==> config.mk <==
export PLATFORM = ihp-sg13g2
export DESIGN_NAME = fetch_stage_flat
export DESIGN_NICKNAME = d
export VERILOG_FILES = /design/src/rtl/fetch_stage_if.sv /design/src/rtl/fetch_stage.sv /design/src/flat_wrapper.sv
export SDC_FILE = /design/constraint.sdc
export NUM_CORES = 1
export LEC_CHECK = 0
export ABC_AREA = 1
export BUFFER_PORTS_ARGS = -buffer_cell sg13g2_buf_2
export CORE_ASPECT_RATIO = 0.75
export CORE_MARGIN = 20
export CORE_UTILIZATION = 50
export CTS_CLUSTER_DIAMETER = 100
export CTS_CLUSTER_SIZE = 8
export DETAILED_ROUTE_END_ITERATION = 6
export PLACE_DENSITY = 0.74
export SYNTH_ARGS = -nofsm -noshare
export SYNTH_HDL_FRONTEND = slang
export SYNTH_SLANG_ARGS = --single-unit
==> constraint.sdc <==
create_clock -name clk -period 7.6 [get_ports clk]
set_input_delay 0.38 -clock clk [delete_from_list [all_inputs] [get_ports clk]]
set_output_delay 0.38 -clock clk [all_outputs]
set_load 0.02 [all_outputs]
==> src/rtl/fetch_stage_if.sv <==
// Instruction-memory request/response channel between the fetch stage and imem.
// The fetch side owns req/addr; the memory answers with ready/rdata in the same or a later cycle.
interface fetch_stage_if;
  logic        req;
  logic [31:0] addr;
  logic        ready;
  logic [31:0] rdata;

  modport master (output req, output addr, input ready, input rdata);
  modport slave  (input req, input addr, output ready, output rdata);
endinterface

==> src/rtl/fetch_stage.sv <==
// IF stage plus IF/ID register: owns PCF, talks to variable-latency imem,
// and absorbs redirects and stalls that arrive while a request is outstanding.
module fetch_stage #(
  parameter logic [31:0] RESET_PC  = 32'h0000_0000,
  parameter logic [31:0] NOP_INSTR = 32'h0000_0013
) (
  input  logic                 clk,
  input  logic                 reset,
  input  logic                 StallF,
  input  logic                 StallD,
  input  logic                 FlushD,
  input  logic                 PCSrcE,
  input  logic [31:0]          PCTargetE,
  fetch_stage_if.master        imem,
  output logic [31:0]          InstrD,
  output logic [31:0]          PCD,
  output logic [31:0]          PCPlus4D,
  output logic                 ValidD,
  output logic [6:0]           opD,
  output logic [2:0]           funct3D,
  output logic                 funct7b5D
);

  typedef enum logic [1:0] {S_REQ, S_WAIT, S_HOLD} state_t;

  state_t      state_q, state_d;
  logic [31:0] pc_q, pc_d;
  logic        kill_q, kill_d;
  logic [31:0] redir_q, redir_d;
  logic [31:0] buf_q, buf_d;
  logic [31:0] instr_q, instr_d;
  logic [31:0] pcd_q, pcd_d;
  logic [31:0] pcp4_q, pcp4_d;
  logic        valid_q, valid_d;

  logic        req;
  logic        deliver;
  logic [31:0] dlv_instr;
  logic [31:0] tgt;
  logic [31:0] pc_plus4;

  assign tgt      = PCTargetE & ~32'h3;
  assign pc_plus4 = pc_q + 32'd4;

  // Fetch FSM: once a request is in flight it must complete before PCF moves,
  // so redirects seen in WAIT are parked in redir_q and the response is killed.
  always_comb begin
    state_d   = state_q;
    pc_d      = pc_q;
    kill_d    = kill_q;
    redir_d   = redir_q;
    buf_d     = buf_q;
    req       = 1'b0;
    deliver   = 1'b0;
    dlv_instr = imem.rdata;
    case (state_q)
      S_REQ: begin
        req = !StallF;
        if (req) begin
          if (imem.ready) begin
            if (PCSrcE) begin
              pc_d = tgt;
            end else if (!StallD) begin
              deliver = 1'b1;
              pc_d    = pc_plus4;
            end else begin
              buf_d   = imem.rdata;
              state_d = S_HOLD;
            end
          end else begin
            state_d = S_WAIT;
            if (PCSrcE) begin
              kill_d  = 1'b1;
              redir_d = tgt;
            end
          end
        end else if (PCSrcE) begin
          pc_d = tgt;
        end
      end
      S_WAIT: begin
        req = 1'b1;
        if (imem.ready) begin
          if (kill_q || PCSrcE) begin
            pc_d    = PCSrcE ? tgt : redir_q;
            kill_d  = 1'b0;
            state_d = S_REQ;
          end else if (!StallD) begin
            deliver = 1'b1;
            pc_d    = pc_plus4;
            state_d = S_REQ;
          end else begin
            buf_d   = imem.rdata;
            state_d = S_HOLD;
          end
        end else if (PCSrcE) begin
          kill_d  = 1'b1;
          redir_d = tgt;
        end
      end
      S_HOLD: begin
        dlv_instr = buf_q;
        if (PCSrcE) begin
          pc_d    = tgt;
          state_d = S_REQ;
        end else if (!StallD) begin
          deliver = 1'b1;
          pc_d    = pc_plus4;
          state_d = S_REQ;
        end
      end
      default: state_d = S_REQ;
    endcase
  end

  // IF/ID: flush beats stall beats delivery; an empty cycle also inserts a bubble.
  always_comb begin
    instr_d = instr_q;
    pcd_d   = pcd_q;
    pcp4_d  = pcp4_q;
    valid_d = valid_q;
    if (FlushD) begin
      instr_d = NOP_INSTR;
      valid_d = 1'b0;
    end else if (!StallD) begin
      if (deliver) begin
        instr_d = dlv_instr;
        pcd_d   = pc_q;
        pcp4_d  = pc_plus4;
        valid_d = 1'b1;
      end else begin
        instr_d = NOP_INSTR;
        valid_d = 1'b0;
      end
    end
  end

  always_ff @(posedge clk or posedge reset) begin
    if (reset) begin
      state_q <= S_REQ;
      pc_q    <= RESET_PC;
      kill_q  <= 1'b0;
      redir_q <= 32'h0;
      buf_q   <= 32'h0;
      instr_q <= NOP_INSTR;
      pcd_q   <= 32'h0;
      pcp4_q  <= 32'h0;
      valid_q <= 1'b0;
    end else begin
      state_q <= state_d;
      pc_q    <= pc_d;
      kill_q  <= kill_d;
      redir_q <= redir_d;
      buf_q   <= buf_d;
      instr_q <= instr_d;
      pcd_q   <= pcd_d;
      pcp4_q  <= pcp4_d;
      valid_q <= valid_d;
    end
  end

  assign imem.req  = req;
  assign imem.addr = pc_q;

  assign InstrD    = instr_q;
  assign PCD       = pcd_q;
  assign PCPlus4D  = pcp4_q;
  assign ValidD    = valid_q;
  assign opD       = instr_q[6:0];
  assign funct3D   = instr_q[14:12];
  assign funct7b5D = instr_q[30];

endmodule

==> src/flat_wrapper.sv <==
// flat-port wrapper written by rule: the top's interface ports become plain ports
module fetch_stage_flat 
#(
  parameter logic [31:0] RESET_PC  = 32'h0000_0000,
  parameter logic [31:0] NOP_INSTR = 32'h0000_0013
)
  (clk, reset, StallF, StallD, FlushD, PCSrcE, PCTargetE, InstrD, PCD, PCPlus4D, ValidD, opD, funct3D, funct7b5D, imem_req, imem_addr, imem_ready, imem_rdata);
  fetch_stage_if imem_i ();
  input  logic clk;
  input  logic reset;
  input  logic StallF;
  input  logic StallD;
  input  logic FlushD;
  input  logic PCSrcE;
  input  logic [31:0] PCTargetE;
  output logic [31:0] InstrD;
  output logic [31:0] PCD;
  output logic [31:0] PCPlus4D;
  output logic ValidD;
  output logic [6:0] opD;
  output logic [2:0] funct3D;
  output logic funct7b5D;
  output wire logic [$bits(imem_i.req)-1:0] imem_req;
  output wire logic [$bits(imem_i.addr)-1:0] imem_addr;
  input wire logic [$bits(imem_i.ready)-1:0] imem_ready;
  input wire logic [$bits(imem_i.rdata)-1:0] imem_rdata;
  assign imem_req = imem_i.req;
  assign imem_addr = imem_i.addr;
  assign imem_i.ready = imem_ready;
  assign imem_i.rdata = imem_rdata;
  fetch_stage #(.RESET_PC(RESET_PC), .NOP_INSTR(NOP_INSTR)) u_core (.clk(clk), .reset(reset), .StallF(StallF), .StallD(StallD), .FlushD(FlushD), .PCSrcE(PCSrcE), .PCTargetE(PCTargetE), .imem(imem_i), .InstrD(InstrD), .PCD(PCD), .PCPlus4D(PCPlus4D), .ValidD(ValidD), .opD(opD), .funct3D(funct3D), .funct7b5D(funct7b5D));
endmodule
; ---- After elaboration in Yosys (flattened, before gate mapping)
; Index checks and enable logic that the tools add are counted.
[word_totals]
output_inout_bits = 141
wordCells = 88
rom_bits = 0
mem_count = 0
latch_bits = 0
ram_bits = 0
in_bits = 71
ff_bits = 196
[op_classes]
add_sub_neg = 1
n_reduce_logical = 11
eq_ne = 15
n_lt_le_gt_ge = 0
div = 0
n_bitwise = 2
n_shift = 0
n_mul = 0
muxes = 50
[ops]
columns = operator, count
row1 = 2-to-1 mux 32 bit, 20
row2 = one-hot mux 32 bit (2 select lines), 2
row3 = one-hot mux 32 bit (3 select lines), 1
row4 = adder 32 x 3 -> 32 bit (second input constant), 1
row5 = 2-to-1 mux 2 bit, 9
row6 = inequality test 3 bit (second input constant), 5
row7 = 2-to-1 mux 1 bit, 14
row8 = inequality test 2 bit (second input constant), 6
row9 = AND reduction 4 bit, 2
row10 = one-hot mux 2 bit (3 select lines), 1
row11 = AND reduction 6 bit, 1
row12 = AND reduction 5 bit, 1
row13 = one-hot mux 1 bit (2 select lines), 2
row14 = inequality test 3 x 2 -> 1 bit (second input constant), 1
row15 = one-hot mux 1 bit (3 select lines), 1
row16 = AND reduction 3 bit, 1
row17 = nonzero test 3 bit, 1
row18 = equality test 2 x 1 -> 1 bit (second input constant), 1
row19 = equality test 2 bit (second input constant), 1
row20 = logical NOT 2 bit, 1
row21 = inequality test 2 x 1 -> 1 bit (second input constant), 1
row22 = NOT 1 bit, 2
row23 = AND reduction 2 bit, 1
row24 = nonzero test 2 bit, 1
row25 = other kinds (2), 2

; ---- Longest topological paths before layout
; Gate-level depths: netlist (run 1).
[logic_depth]
depth_word = 8
mapped_depth = 16
mapped_depth_nobuf = 15

; ---- Worst setup path before layout (run 1)
; Ideal clock, no wire load.
[synth_path]
path_kind = register -> register
startpoint = register u_core.pc_q[2], in the netlist u_core.imem.addr[2]
endpoint = register u_core.pc_q[27], in the netlist u_core.imem.addr[27]
stages_incl_launch_ff = 17
synth_period_minus_slack_ns = 2.176
path_slack_ns = 5.424
setup_ns = 0.122
path_buffers = 1
t_arrival_ns = 2.054
required_ns = 7.478
path_cell_list = dfrbpq_1 > nand2_2 > nor3_2 > nand4_1 > nor3_2 > nand4_1 > nor3_2 > nand3_1 > buf_4 > nor3_2 > nand2_2 > nand2_2 > nand3_1 > nand3_1 > nand2_1 > a21oi_2 > a21oi_2
[synth_via]
elab_chain_len = 6
word_cells_on_any_way = 8
cone_classes = add/sub (1) / mux (7)
[synth_lines]
columns = item, line
row1 = "start, declared", fetch_stage.sv:27  ; logic [31:0] pc_q, pc_d;
row2 = "start signal, assigned", fetch_stage.sv:151  ; pc_q <= pc_d;
row3 = adder 32 x 3 -> 32 bit (*), fetch_stage.sv:43  ; assign pc_plus4 = pc_q + 32'd4;
row4 = 2-to-1 mux 32 bit (*), "fetch_stage.sv:63, fetch_stage.sv:88, fetch_stage.sv:106"
row5 = 2-to-1 mux 32 bit, fetch_stage.sv:103  ; if (PCSrcE) begin
row6 = 2-to-1 mux 32 bit, fetch_stage.sv:60  ; if (imem.ready) begin
row7 = 2-to-1 mux 32 bit, fetch_stage.sv:59  ; if (req) begin
row8 = one-hot mux 32 bit (3 select lines) (*), fetch_stage.sv:56  ; case (state_q)
; Mark *: on every way between the ends. The rest lies on a longest branch, timed or not. The select of a mux whose other input is x is not followed.
; A chain may end at the register's enable or synchronous reset.

; ---- Worst setup path after layout (run 1)
[layout_path]
startpoint = register u_core.pc_q[2], in the netlist u_core.imem.addr[2]
endpoint = register u_core.pc_q[28], in the netlist u_core.imem.addr[28]
; Same word-level chain as after synthesis.

==> results of run 1 <==
[Yosys cell counts]
cell,number,area [um2]
sg13g2_nor2_1,108,783.8
sg13g2_buf_4,1,14.52
sg13g2_xnor2_1,20,290.3
sg13g2_nor2b_1,23,208.7
sg13g2_nor3_2,6,97.98
sg13g2_a21o_1,5,63.50
sg13g2_nand4_1,4,43.55
sg13g2_buf_1,86,624.2
sg13g2_inv_2,9,65.32
sg13g2_a21oi_1,88,798.3
sg13g2_dfrbpq_1,194,9504
sg13g2_nor4_1,17,185.1
sg13g2_nand2_2,3,32.66
sg13g2_nand2b_2,1,14.52
sg13g2_and2_1,13,117.9
sg13g2_inv_4,1,10.89
sg13g2_a21oi_2,2,29.03
sg13g2_o21ai_1,218,1978
sg13g2_nand3_1,37,335.7
sg13g2_a22oi_1,32,347.2
sg13g2_mux2_1,19,344.7
sg13g2_buf_8,7,165.1
sg13g2_nor3_1,6,54.43
sg13g2_nand2_1,171,1241
sg13g2_xor2_1,1,14.52
sg13g2_and3_1,8,101.6
sg13g2_inv_1,120,653.2
sg13g2_buf_2,1,9.072
sg13g2_nand2b_1,40,362.9
sg13g2_a221oi_1,1,14.52
[how the worst max path moves through the flow]
stage,cells past startpoint,slack [ns],to,startpoint
after global routing,14,4.56,u_core.imem.addr[28],u_core.imem.addr[2]
after detailed placement,14,4.89,u_core.imem.addr[29],u_core.imem.addr[2]
after floorplan,1,3.72,u_core.InstrD[0],reset
after global placement,14,5.00,u_core.imem.addr[28],u_core.imem.addr[2]
after CTS,14,4.84,u_core.imem.addr[28],u_core.imem.addr[2]
final,14,4.75,u_core.imem.addr[28],u_core.imem.addr[2]
[flip-flops by register name, indices dropped and copies added, names as in the netlist]
name and cells:
u_core.InstrD 32, u_core.PCPlus4D 32, u_core.buf_q 32, u_core.imem.addr 32, u_core.redir_q 32, u_core.PCD 30, u_core.state_q 2, u_core.ValidD 1
u_core.kill_q 1
[cell usage in the layout (no fill, tap or decap), drive strengths merged]
cell and instances:
nand2 174, a221oi 1, nand2b 41, xor2 1
dfrbpq 194, nand4 4, nor4 17, nor2b 23
nor3 12, o21ai 218, inv 132, nor2 108
buf 395, a21oi 90, xnor2 20, and3 8
mux2 19, and2 13, a21o 5, a22oi 32
nand3 37
[metrics by stage]
stage | utilization | setup slack [ns] | instances | instance area, um2
after floorplan | - | 3.722 | 1242 | 18510
after global placement | 0.5711 | 4.999 | 1493 | 20580
after detailed placement | 0.5711 | 4.889 | 1493 | 20580
after CTS | 0.6131 | 4.836 | 1544 | 22100
after global routing | 0.6131 | 4.564 | 1544 | 22100
final | 0.6131 | 4.752 | 1544 | 22100
[layer usage]
layer   wire length (um)  share of wire  global-route usage  vias to the layer above
Metal4              1280          0.030            0.001221                        2
Metal3             21270           0.49              0.1855                      218
Metal5                 4       0.000093                   0                        -
Metal1                 -              -                   -                     4845
Metal2             20550           0.48              0.2291                     4283
[where the power goes]
| part | internal [uW] | total [uW] | switching, uW |
|---|---|---|---|
| clock network | 626 | 948 | 321 |
| registers | 1750 | 1860 | 111 |
| logic | 276 | 748 | 472 |
| total | 2650 | 3560 | 905 |
[layout make-up]
| class | instances | area [um2] | share of cell area |
|---|---|---|---|
| clock buffers | 49 | 1504 | 0.06806 |
| inverters | 130 | 729.4 | 0.03300 |
| repair buffers | 346 | 2890 | 0.1308 |
| multi-input cells | 823 | 7461 | 0.3376 |
| flip-flops and latches | 194 | 9504 | 0.4300 |
| clock inverters | 2 | 10.89 | 0.0004926 |
[cells by family after synthesis]
logic type                count (synthesis)  share of synthesized area
and+or+nand+nor                         437                     0.1934
buffers and inverters                   225                    0.08334
muxes                                    19                    0.01863
xor gates and xnor gates                 21                    0.01647
DFF                                     194                     0.5136
AOI/OAI and AO/OA                       346                     0.1746
[worst max-delay path: stages, from the launching register on]
cell	delay (ns)
sg13g2_dfrbpq_1	0.24
sg13g2_nand2_2	0.10
sg13g2_nor3_2	0.16
sg13g2_nand4_1	0.24
sg13g2_nor3_2	0.22
sg13g2_nand4_1	0.30
sg13g2_nor3_2	0.22
sg13g2_nand3_1	0.27
sg13g2_nor3_2	0.24
sg13g2_nand2_2	0.19
sg13g2_nor2_1	0.11
sg13g2_xnor2_1	0.20
sg13g2_nand2_1	0.12
sg13g2_nand3_1	0.06
sg13g2_a22oi_1	0.05
==> Implementation_results.wiki, run 1 <==
{| class="wikitable"
! Metric !! Value
|-
| Result of the run || finished, violations left
|-
| Violations in the final reports || fanout limit
|-
| Vert. Die Dim || 206.6 um
|-
| Number of buffers inserted during clock tree synthesis || just under 50
|-
| Number of setup violations in the final report || 0
|-
| Worst Hold Endpoint || u_core.buf_q[26]
|-
| Worst Setup Path Type || reg -> reg
|-
| Final-report max-slew violation count || 0
|-
| Half-perimeter wire length after detailed placement || 34370 um
|-
| Mean post-synth cell area || 14.90 um2
|-
| Final-layout fill cell count || 1924
|-
| Final net count || 1615
|-
| Post-Synthesis Cell Area || ~19000 um2
|-
| Clock tree skew after final layout || 0.01289 ns
|-
| # resized after CTS || 0
|-
| Unrepaired setup endpoints after global routing || no
|-
| # rows || between 40 and 50
|-
| Antenna Cells || 0
|-
| Number of cells produced by synthesis || around 1200
|-
| CTS clock-pin slew for the worst setup and hold paths || 0.03 ns
|-
| Number of buffers inserted by hold repair at cts || 0
|-
| Arrival time worst endpoint || 3.09 ns
|-
| Clock tree from TritonCTS || done
|-
| Critical Path RT || around 7.8 ns
|-
| Post-route clock period utilization || 0.3748
|-
| Launch instance of the worst register-to-register path || u_core.imem.addr[2]
|-
| Startpoint types || flip-flop
|-
| Effective utilization at floorplan || 0.5134
|-
| Total global routing overflow || 0
|-
| Classification of the worst-slack hold path || in -> reg
|-
| Setup slack, reg-to-reg || 4.75 ns
|-
| Area growth from synthesis to layout || 19.41%
|-
| Depth of the most critical reg-to-reg path || 14
|-
| Flop and latch count out of synthesis || 194
|-
| Design Power || 3556 uW
|-
| Power per cell area || 160.9 nW/um2
|-
| Minimum period implied by the final worst setup slack || 2.848 ns
|-
| Clock latency at the later pin of the worst-skew pair || 0.37 ns
|-
| Synthesis Warnings || 1
|-
| Sequential element share of the synthesized area || 0.5136
|-
| Setup crit end kind || flip-flop
|-
| Wire length of the first global-routing pass || 64580 um
|-
| Die footprint || 54160 um2
|-
| Detailed-route DRC error count || 0
|-
| Port Buf Inserts || 209
|-
| Routed wire length per instance || 27.92 um
|-
| Unique masters post-synth || 30
|-
| Hold Path Depth || 3
|-
| Routed wire length || 43110 um
|-
| Overall via count from detail_route || 9348
|-
| Initial antenna violation count || 0
|-
| Worst hold slack || 0.1996 ns
|-
| Top Ports || 212
|-
| Worst Hold Launch || imem_rdata[26]
|-
| CORE AREA || 36040 um2
|-
| Total of max-cap violations || 0
|-
| Width of the chip || between 200 and 300 um
|-
| GRT Util Overall || 0.1029
|-
| Clock sink count || approximately 190
|-
| Iter 0 DRT Violations || 478
|-
| Relative slew slack || 0.8560
|-
| Setup TNS || 0 ns
|-
| Post-CTS setup buffer count || 0
|-
| Leakage || a little over 1 uW
|-
| Vias per cell || ~6
|-
| Worst ir drop on vdd || 4.425 mV
|-
| Number of H-tree levels || 5
|-
| FF-to-FF End || u_core.imem.addr[28]
|-
| Tap cells || 0
|-
| Largest net degree at the start of global routing || 17
|-
| Worst Max-Slew Pin Slew || 0.3612 ns
|-
| Synthesized Nets || 1313
|-
| Final Hold Vio Count || 0
|-
| Max-fanout violation count || 1
|-
| Layout cell share with drive strength beyond 1 || 0.1813
|-
| Cell chosen for the clock root || sg13g2_buf_8
|-
| Antenna viol nets, final || 0
|-
| Pre-Repair DR Iteration Count || 5
|-
| CP max FO || 6
|-
| Routability cong. || ~0.54
|-
| Highest attainable clock frequency || 351.1 MHz
|-
| Number of buffers between clock root and the deepest sink || 3
|-
| Vias in the first global route || a little under 10000
|}
No activity file was read; power rests on OpenSTA's default activity.
==> run 2, diff against run 1 <==
--- a/config.mk
+++ b/config.mk
@@ -5,7 +5,7 @@
 export SDC_FILE = /design/constraint.sdc
 export NUM_CORES = 1
 export LEC_CHECK = 0
-export ABC_AREA = 1
+export ABC_AREA = 0
 export BUFFER_PORTS_ARGS = -buffer_cell sg13g2_buf_2
 export CORE_ASPECT_RATIO = 0.75
 export CORE_MARGIN = 20
@@ -13,7 +13,7 @@
 export CTS_CLUSTER_DIAMETER = 100
 export CTS_CLUSTER_SIZE = 8
 export DETAILED_ROUTE_END_ITERATION = 6
-export PLACE_DENSITY = 0.74
+export PLACE_DENSITY = 0.77
 export SYNTH_ARGS = -nofsm -noshare
 export SYNTH_HDL_FRONTEND = slang
 export SYNTH_SLANG_ARGS = --single-unit
==> constraint.sdc (replaced) <==
create_clock -name clk -period 2.4 [get_ports clk]
set_input_delay 0.12 -clock clk [delete_from_list [all_inputs] [get_ports clk]]
set_output_delay 0.12 -clock clk [all_outputs]
set_load 0.02 [all_outputs]
==> Implementation_results.wiki, run 2 <==
{| class="wikitable"
! Metric !! Value
|-
| Violations in the final reports || fanout limit
|-
| Half-perimeter wire length after detailed placement || 34300 um (-0.20%)
|-
| Vias per cell || 6.532 (+7.9%)
|-
| Commonest cells after routing, fill and taps aside || sg13g2_buf_2, sg13g2_dfrbpq_1, sg13g2_buf_1, sg13g2_mux2_1, sg13g2_o21ai_1
|-
| Routability cong. || 0.5343 (-0.78%)
|-
| Classification of the worst-slack hold path || in -> reg
|-
| Clock tree skew after final layout || 0.009632 ns (-0.003257 ns)
|-
| Number of buffers inserted during clock tree synthesis || 49 (unchanged)
|-
| Power per cell area || 486.0 nW/um2 (+200%)
|-
| Max-fanout violation count || 1 (unchanged)
|-
| Largest net degree at the start of global routing || 17 (unchanged)
|-
| Wire length of the first global-routing pass || 67700 um (+4.8%)
|-
| Area after DPL || 20510 um2 (-0.38%)
|-
| Width of the chip || 262.9 um (+0.30%)
|-
| Post-Synthesis Cell Area || 18640 um2 (+0.72%)
|-
| Leakage || 0.9975 uW (-0.82%)
|-
| Synthesized Nets || 1140 (-13%)
|-
| Antenna Cells || 0 (unchanged)
|-
| Unique masters post-synth || 31 (+3.3%)
|-
| Main synth FF type || sg13g2_dfrbpq_1
|-
| Final std cell area, no fill || 23050 um2 (+4.3%)
|-
| # resized after CTS || 0 (unchanged)
|-
| Number of setup violations in the final report || 0 (unchanged)
|-
| Synthesis Warnings || 1 (unchanged)
|-
| Final-report max-slew violation count || 0 (unchanged)
|-
| CTS clock-pin slew for the worst setup and hold paths || 0.03 ns (about the same)
|-
| Global routing Metal2 resource utilization || 0.2594 (+0.03025)
|-
| Iter 0 DRT Violations || 626 (+31%)
|-
| Clock latency at the later pin of the worst-skew pair || 0.38 ns (about the same)
|-
| Startpoint types || flip-flop
|-
| Filler-free cell count of the finished design || 1410 (-8.7%)
|-
| Clock sink count || 194 (unchanged)
|-
| Library cell with the highest instance count after synthesis || sg13g2_dfrbpq_1
|-
| Tap cells || 0 (unchanged)
|-
| Flop and latch count out of synthesis || 194 (unchanged)
|-
| Setup TNS || 0 ns (unchanged)
|-
| Utilization after layout || 0.6367 (+0.02362)
|-
| Metal4 usage in global routing || 0.002923 (+0.001702)
|-
| Commonest non-fill, non-tap cell in the layout || sg13g2_buf_2
|-
| Die footprint || 54480 um2 (+0.59%)
|-
| Setup crit end kind || flip-flop
|-
| Number of H-tree levels || 5 (unchanged)
|-
| Total global routing overflow || 0 (unchanged)
|-
| Final net count || 1481 (-8.3%)
|-
| Mean post-synth cell area || 17.44 um2 (+17%)
|-
| Number of cells produced by synthesis || 1069 (-14%)
|-
| List of most frequent post-synthesis cells || sg13g2_dfrbpq_1, sg13g2_mux2_1, sg13g2_o21ai_1
|-
| Worst path max stage delay || 0.47 ns (+0.17 ns)
|-
| Critical Path RT || 2.65 ns (-5.19 ns)
|-
| Setup slack, reg-to-reg || 0.35 ns (-4.40 ns)
|-
| Dominant cells by area after synthesis || sg13g2_dfrbpq_1, sg13g2_mux2_1, sg13g2_o21ai_1
|-
| Vert. Die Dim || 207.2 um (+0.29%)
|-
| Total of max-cap violations || 0 (unchanged)
|-
| Routed wire length per instance || 31.81 um (+14%)
|-
| Antenna viol nets, final || 0 (unchanged)
|-
| CORE AREA || 36200 um2 (+0.43%)
|-
| Final-layout fill cell count || 1763 (-8.4%)
|-
| Highest attainable clock frequency || 488.5 MHz (+39%)
|-
| Cells traversed along the worst timing path || buf_1 -> nand2b_1 -> nor2_1 -> nor2_1 -> nand4_1 -> buf_1 -> buf_2 -> mux2_1
|-
| Cell chosen for the clock root || sg13g2_buf_8
|-
| Arrival time worst endpoint || 2.30 ns (-0.79 ns)
|-
| Pre-Repair DR Iteration Count || 5 (unchanged)
|-
| Vias in the first global route || 9415 (-2.4%)
|-
| Critical-path cell with the highest stage delay || sg13g2_nand4_1
|-
| Relative slew slack || 0.7739 (-0.08205)
|-
| Overall via count from detail_route || 9210 (-1.5%)
|-
| Routed wire length || 44850 um (+4.0%)
|-
| Top Ports || 212 (unchanged)
|-
| CP max FO || 8 (+2)
|-
| Number of buffers between clock root and the deepest sink || 3 (unchanged)
|-
| Metal3 GRT Util || 0.1765 (-0.009041)
|-
| Final Hold Vio Count || 0 (unchanged)
|-
| Cell type with the largest total area after synthesis || sg13g2_dfrbpq_1
|-
| Initial antenna violation count || 0 (unchanged)
|-
| Worst Max-Slew Pin Slew || 0.5669 ns (+0.2057 ns)
|-
| Detailed-route DRC error count || 0 (unchanged)
|-
| # rows || 43 (unchanged)
|-
| Setup WS post-layout || 0.3530 ns (-4.399 ns)
|-
| Worst ir drop on vdd || 7.392 mV (+67%)
|-
| Port Buf Inserts || 209 (unchanged)
|-
| Inst Count DP || 1296 (-13%)
|-
| Area growth from synthesis to layout || 23.66%
|-
| Hold Path Depth || 4 (+1)
|-
| Sequential element share of the synthesized area || 0.5099 (-0.003628)
|-
| GRT Util Overall || 0.1074 (+0.004495)
|-
| Depth of the most critical reg-to-reg path || 8 (-6)
|-
| Post-route clock period utilization || 0.8529 (+0.4781)
|-
| Minimum period implied by the final worst setup slack || 2.047 ns (-0.8012 ns)
|-
| Unrepaired setup endpoints after global routing || no
|-
| Result of the run || finished, violations left
|-
| Layout cell share with drive strength beyond 1 || 0.1943 (+0.01298)
|-
| Worst Setup Path Type || reg -> reg
|-
| Busiest layer in global routing || Metal2
|-
| Clock tree from TritonCTS || done
|-
| Share of the synthesized area in the top cell type || 0.5099 (-0.003628)
|-
| Effective utilization at floorplan || 0.5149 (+0.001446)
|-
| Worst slack after detailed placement || 0.4441 ns (-4.445 ns)
|}
-- run 2: through the flow --
stage / hold slack [ns] / power, uW
after global routing: 0.07439 / 11640
after CTS: 0.07299 / 11230
final: 0.08713 / 11200
after floorplan: 0.2492 / 7321
after global placement: 0.2658 / 8089
after detailed placement: 0.2670 / 8167
-- run 2: where the power goes --
| part | switching (uW) | internal [uW] |
|---|---|---|
| Combinational | 1300 | 966 |
| Sequential | 417 | 5540 |
| Clock | 1000 | 1980 |
-- run 2: logic make-up after synthesis --
family                    count (synthesis)  synth area share
DFF                                     194            0.5099
xor gates and xnor gates                 36           0.02804
muxes                                   119            0.1159
AOI/OAI and AO/OA                       248            0.1369
and+or+nand+nor                         293            0.1355
buffers and inverters                   179           0.07379
-- run 2: final timing paths --
kind,start,end
min,FlushD,u_core.InstrD[10]
max reg2reg,u_core.state_q[1],u_core.buf_q[13]
max in group asynchronous,reset,u_core.imem.addr[12]
max,u_core.state_q[1],u_core.buf_q[13]
min in group asynchronous,reset,u_core.redir_q[14]
min reg2reg,u_core.redir_q[1],u_core.redir_q[1]
-- run 2: cell type report --
| class | instances | area [um2] | share of cell area |
|---|---|---|---|
| clock inverter | 2 | 10.89 | 0.0004723 |
| timing repair buffer | 406 | 3926 | 0.1703 |
| multi-input combinational | 696 | 7760 | 0.3367 |
| inverter | 63 | 344.7 | 0.01496 |
| sequential | 194 | 9504 | 0.4123 |
| clock buffer | 49 | 1504 | 0.06526 |
-- run 2: routing by layer --
layer | vias up | routed length (um)
Metal2 | 4283 | 21840
Metal5 | - | 111
Metal4 | 15 | 2027
Metal3 | 366 | 20870
Metal1 | 4546 | -
-- run 2: worst max-delay path, delay by kind of cell, from the launching register on --
family	cells	cell delay, ns
mux	1	0.17
flops	1	0.25
simple gates	4	0.90
buf+inv	3	0.61
-- run 2: timing repair --
action                    CTS  global route
hold buffers               63             0
hold endpoints to repair   75             0
setup buffers               0             0
==> run 3, diff against run 2 <==
--- a/config.mk
+++ b/config.mk
@@ -10,6 +10,7 @@
 export CORE_ASPECT_RATIO = 0.75
 export CORE_MARGIN = 20
 export CORE_UTILIZATION = 50
+export CTS_BUF_LIST = sg13g2_buf_8
 export CTS_CLUSTER_DIAMETER = 100
 export CTS_CLUSTER_SIZE = 8
 export DETAILED_ROUTE_END_ITERATION = 6
==> Implementation_results.wiki, run 3 (synthesis results as in run 2) <==
{| class="wikitable"
! Metric !! Value
|-
| FF-to-FF End || u_core.buf_q[13]
|-
| Total global routing overflow || 0 (unchanged)
|-
| Commonest non-fill, non-tap cell in the layout || sg13g2_buf_2
|-
| Unrepaired setup endpoints after global routing || no
|-
| Inst Count DP || 1296 (unchanged)
|-
| Worst Setup Path Type || reg -> reg
|-
| Worst Setup EP || u_core.buf_q[13]
|-
| Worst ir drop on vdd || 5.692 mV (-23%)
|-
| Port Buf Inserts || 209 (unchanged)
|-
| Arrival time worst endpoint || 2.20 ns (-0.10 ns)
|-
| Antenna Cells || 0 (unchanged)
|-
| Half-perimeter wire length after detailed placement || 34300 um (unchanged)
|-
| GRT Util Overall || 0.1043 (-0.003079)
|-
| Setup slack, reg-to-reg || 0.38 ns (+0.03 ns)
|-
| Critical path origin || u_core.state_q[1]
|-
| Number of setup violations in the final report || 0 (unchanged)
|-
| Leakage || 1.023 uW (+2.6%)
|-
| Number of H-tree levels || 5 (unchanged)
|-
| Area growth from synthesis to layout || 19.08%
|-
| Routed wire length per instance || 31.76 um (-0.15%)
|-
| Final-report max-slew violation count || 0 (unchanged)
|-
| # rows || 43 (unchanged)
|-
| Critical Path RT || 2.58 ns (-0.07 ns)
|-
| Routed wire length on Metal4 || 1991 um (-1.8%)
|-
| Classification of the worst-slack hold path || in -> reg
|-
| Power per cell area || 476.3 nW/um2 (-2.0%)
|-
| Metal3 WL post-DR || 20680 um (-0.91%)
|-
| Effective utilization at floorplan || 0.5149 (unchanged)
|-
| Detailed-route DRC error count || 0 (unchanged)
|-
| Global routing Metal2 resource utilization || 0.2486 (-0.01080)
|-
| Max-fanout violation count || 1 (unchanged)
|-
| Total of max-cap violations || 0 (unchanged)
|-
| Wire length of the first global-routing pass || 65480 um (-3.3%)
|-
| CORE AREA || 36200 um2 (unchanged)
|-
| Worst Max-Slew Pin Slew || 0.5442 ns (-0.02268 ns)
|-
| Setup crit end kind || flip-flop
|-
| Depth of the most critical reg-to-reg path || 8 (unchanged)
|-
| Die footprint || 54480 um2 (unchanged)
|-
| Filler-free cell count of the finished design || 1379 (-2.2%)
|-
| Minimum period implied by the final worst setup slack || 2.020 ns (-0.02731 ns)
|-
| Vias per cell || 6.537 (about the same)
|-
| Antenna viol nets, final || 0 (unchanged)
|-
| Highest attainable clock frequency || 495.1 MHz (+1.4%)
|-
| CTS clock-pin slew for the worst setup and hold paths || 0.03 ns (about the same)
|-
| Vias in the first global route || 9167 (-2.6%)
|-
| Largest net degree at the start of global routing || 17 (unchanged)
|-
| Layout cell share with drive strength beyond 1 || 0.1987 (+0.004368)
|-
| Tap cells || 0 (unchanged)
|-
| Result of the run || finished, violations left
|-
| Startpoint types || flip-flop
|-
| Launch instance of the worst register-to-register path || u_core.state_q[1]
|-
| Setup TNS || 0 ns (unchanged)
|-
| Number of buffers between clock root and the deepest sink || 3 (unchanged)
|-
| Metal2 layer wirelength in the final routing || 21040 um (-3.7%)
|-
| Relative slew slack || 0.7830 (+0.009046)
|-
| Cell chosen for the clock root || sg13g2_buf_8
|-
| Iter 0 DRT Violations || 546 (-13%)
|-
| CP max FO || 8 (unchanged)
|-
| Routability cong. || 0.5343 (unchanged)
|-
| Number of buffers inserted during clock tree synthesis || 49 (unchanged)
|-
| Vert. Die Dim || 207.2 um (unchanged)
|-
| Top Ports || 212 (unchanged)
|-
| Clock tree from TritonCTS || done
|-
| Busiest layer in global routing || Metal2
|-
| Overall via count from detail_route || 9015 (-2.1%)
|-
| Initial antenna violation count || 0 (unchanged)
|-
| Final net count || 1450 (-2.1%)
|-
| Clock latency at the later pin of the worst-skew pair || 0.31 ns (-0.07 ns)
|-
| Metal3 GRT Util || 0.1757 (-0.0008106)
|-
| Width of the chip || 262.9 um (unchanged)
|-
| Metal4 usage in global routing || 0.001137 (-0.001786)
|-
| # resized after CTS || 0 (unchanged)
|-
| Final Hold Vio Count || 0 (unchanged)
|-
| Pre-Repair DR Iteration Count || 5 (unchanged)
|-
| Violations in the final reports || fanout limit
|-
| Clock tree skew after final layout || 0.007713 ns (-0.001919 ns)
|-
| Hold Path Depth || 2 (-2)
|-
| Clock sink count || 194 (unchanged)
|-
| Routed wire length || 43790 um (-2.3%)
|-
| Post-route clock period utilization || 0.8415 (-0.01138)
|-
| Commonest cells after routing, fill and taps aside || sg13g2_buf_2, sg13g2_dfrbpq_1, sg13g2_buf_1, sg13g2_mux2_1, sg13g2_o21ai_1
|}
[run 3: changes by cell type in the layout (fill, tap and decap cells not counted), sizes merged]
cell and delta:
dlygate4sd3 -31
[run 3: final cells by class]
type / count / area, um2
Clock buffer: 49 / 1156
Clock inverter: 2 / 10.89
Fill cell: 1845 / 14010
Inverter: 63 / 344.7
Multi-Input combinational cell: 696 / 7760
Sequential cell: 194 / 9504
Timing Repair Buffer: 375 / 3420
[run 3: timing repair]
| action | in CTS | in global routing |
|---|---|---|
| hold buffers | 22 | 10 |
| hold endpoints to repair | 23 | 10 |
| setup buffers | 0 | 0 |
[run 3: worst min-delay path by stage]
| stage | to | start | slack (ns) |
|---|---|---|---|
| finish | u_core.buf_q[3] | imem_rdata[3] | 0.02 |
| global placement | u_core.redir_q[0] | u_core.redir_q[0] | 0.27 |
| global route | u_core.redir_q[10] | PCTargetE[10] | 0.001 |
| detailed placement | u_core.redir_q[1] | u_core.redir_q[1] | 0.27 |
| floorplan | u_core.redir_q[29] | PCTargetE[29] | 0.25 |
| CTS | u_core.InstrD[4] | imem_rdata[4] | 0.0005 |
[run 3: metal layers]
metal,vias to the layer above,share of wire
Metal2,4153,0.48
Metal1,4477,-
Metal5,-,0.0020
Metal3,375,0.47
Metal4,10,0.045
[run 3: metrics by stage]
step	util	worst slack [ns]	hold slack (ns)	area (um2)	total power, uW
2_1_floorplan	-	0.4008	0.2492	18640	7321
3_3_place_gp	0.5665	0.5336	0.2658	20510	8089
3_5_place_dp	0.5665	0.4441	0.2670	20510	8167
4_1_cts	0.6086	0.4323	0.0005280	22030	10600
5_1_grt	0.6131	0.2681	0.001268	22200	11000
6_report	0.6131	0.3804	0.02191	22200	10570
[run 3: report_power, final]
group / switching (uW) / internal (uW) / total (uW)
clock: 908 / 1500 / 2410
sequential: 411 / 5540 / 5950
combinational: 1280 / 939 / 2220
[run 3: worst max-delay path: stages, from the launching register on]
cell,delay (ns)
sg13g2_dfrbpq_1,0.25
sg13g2_buf_1,0.19
sg13g2_nand2b_1,0.20
sg13g2_nor2_1,0.14
sg13g2_nor2_1,0.09
sg13g2_nand4_1,0.44
sg13g2_buf_1,0.24
sg13g2_buf_2,0.18
sg13g2_mux2_1,0.17
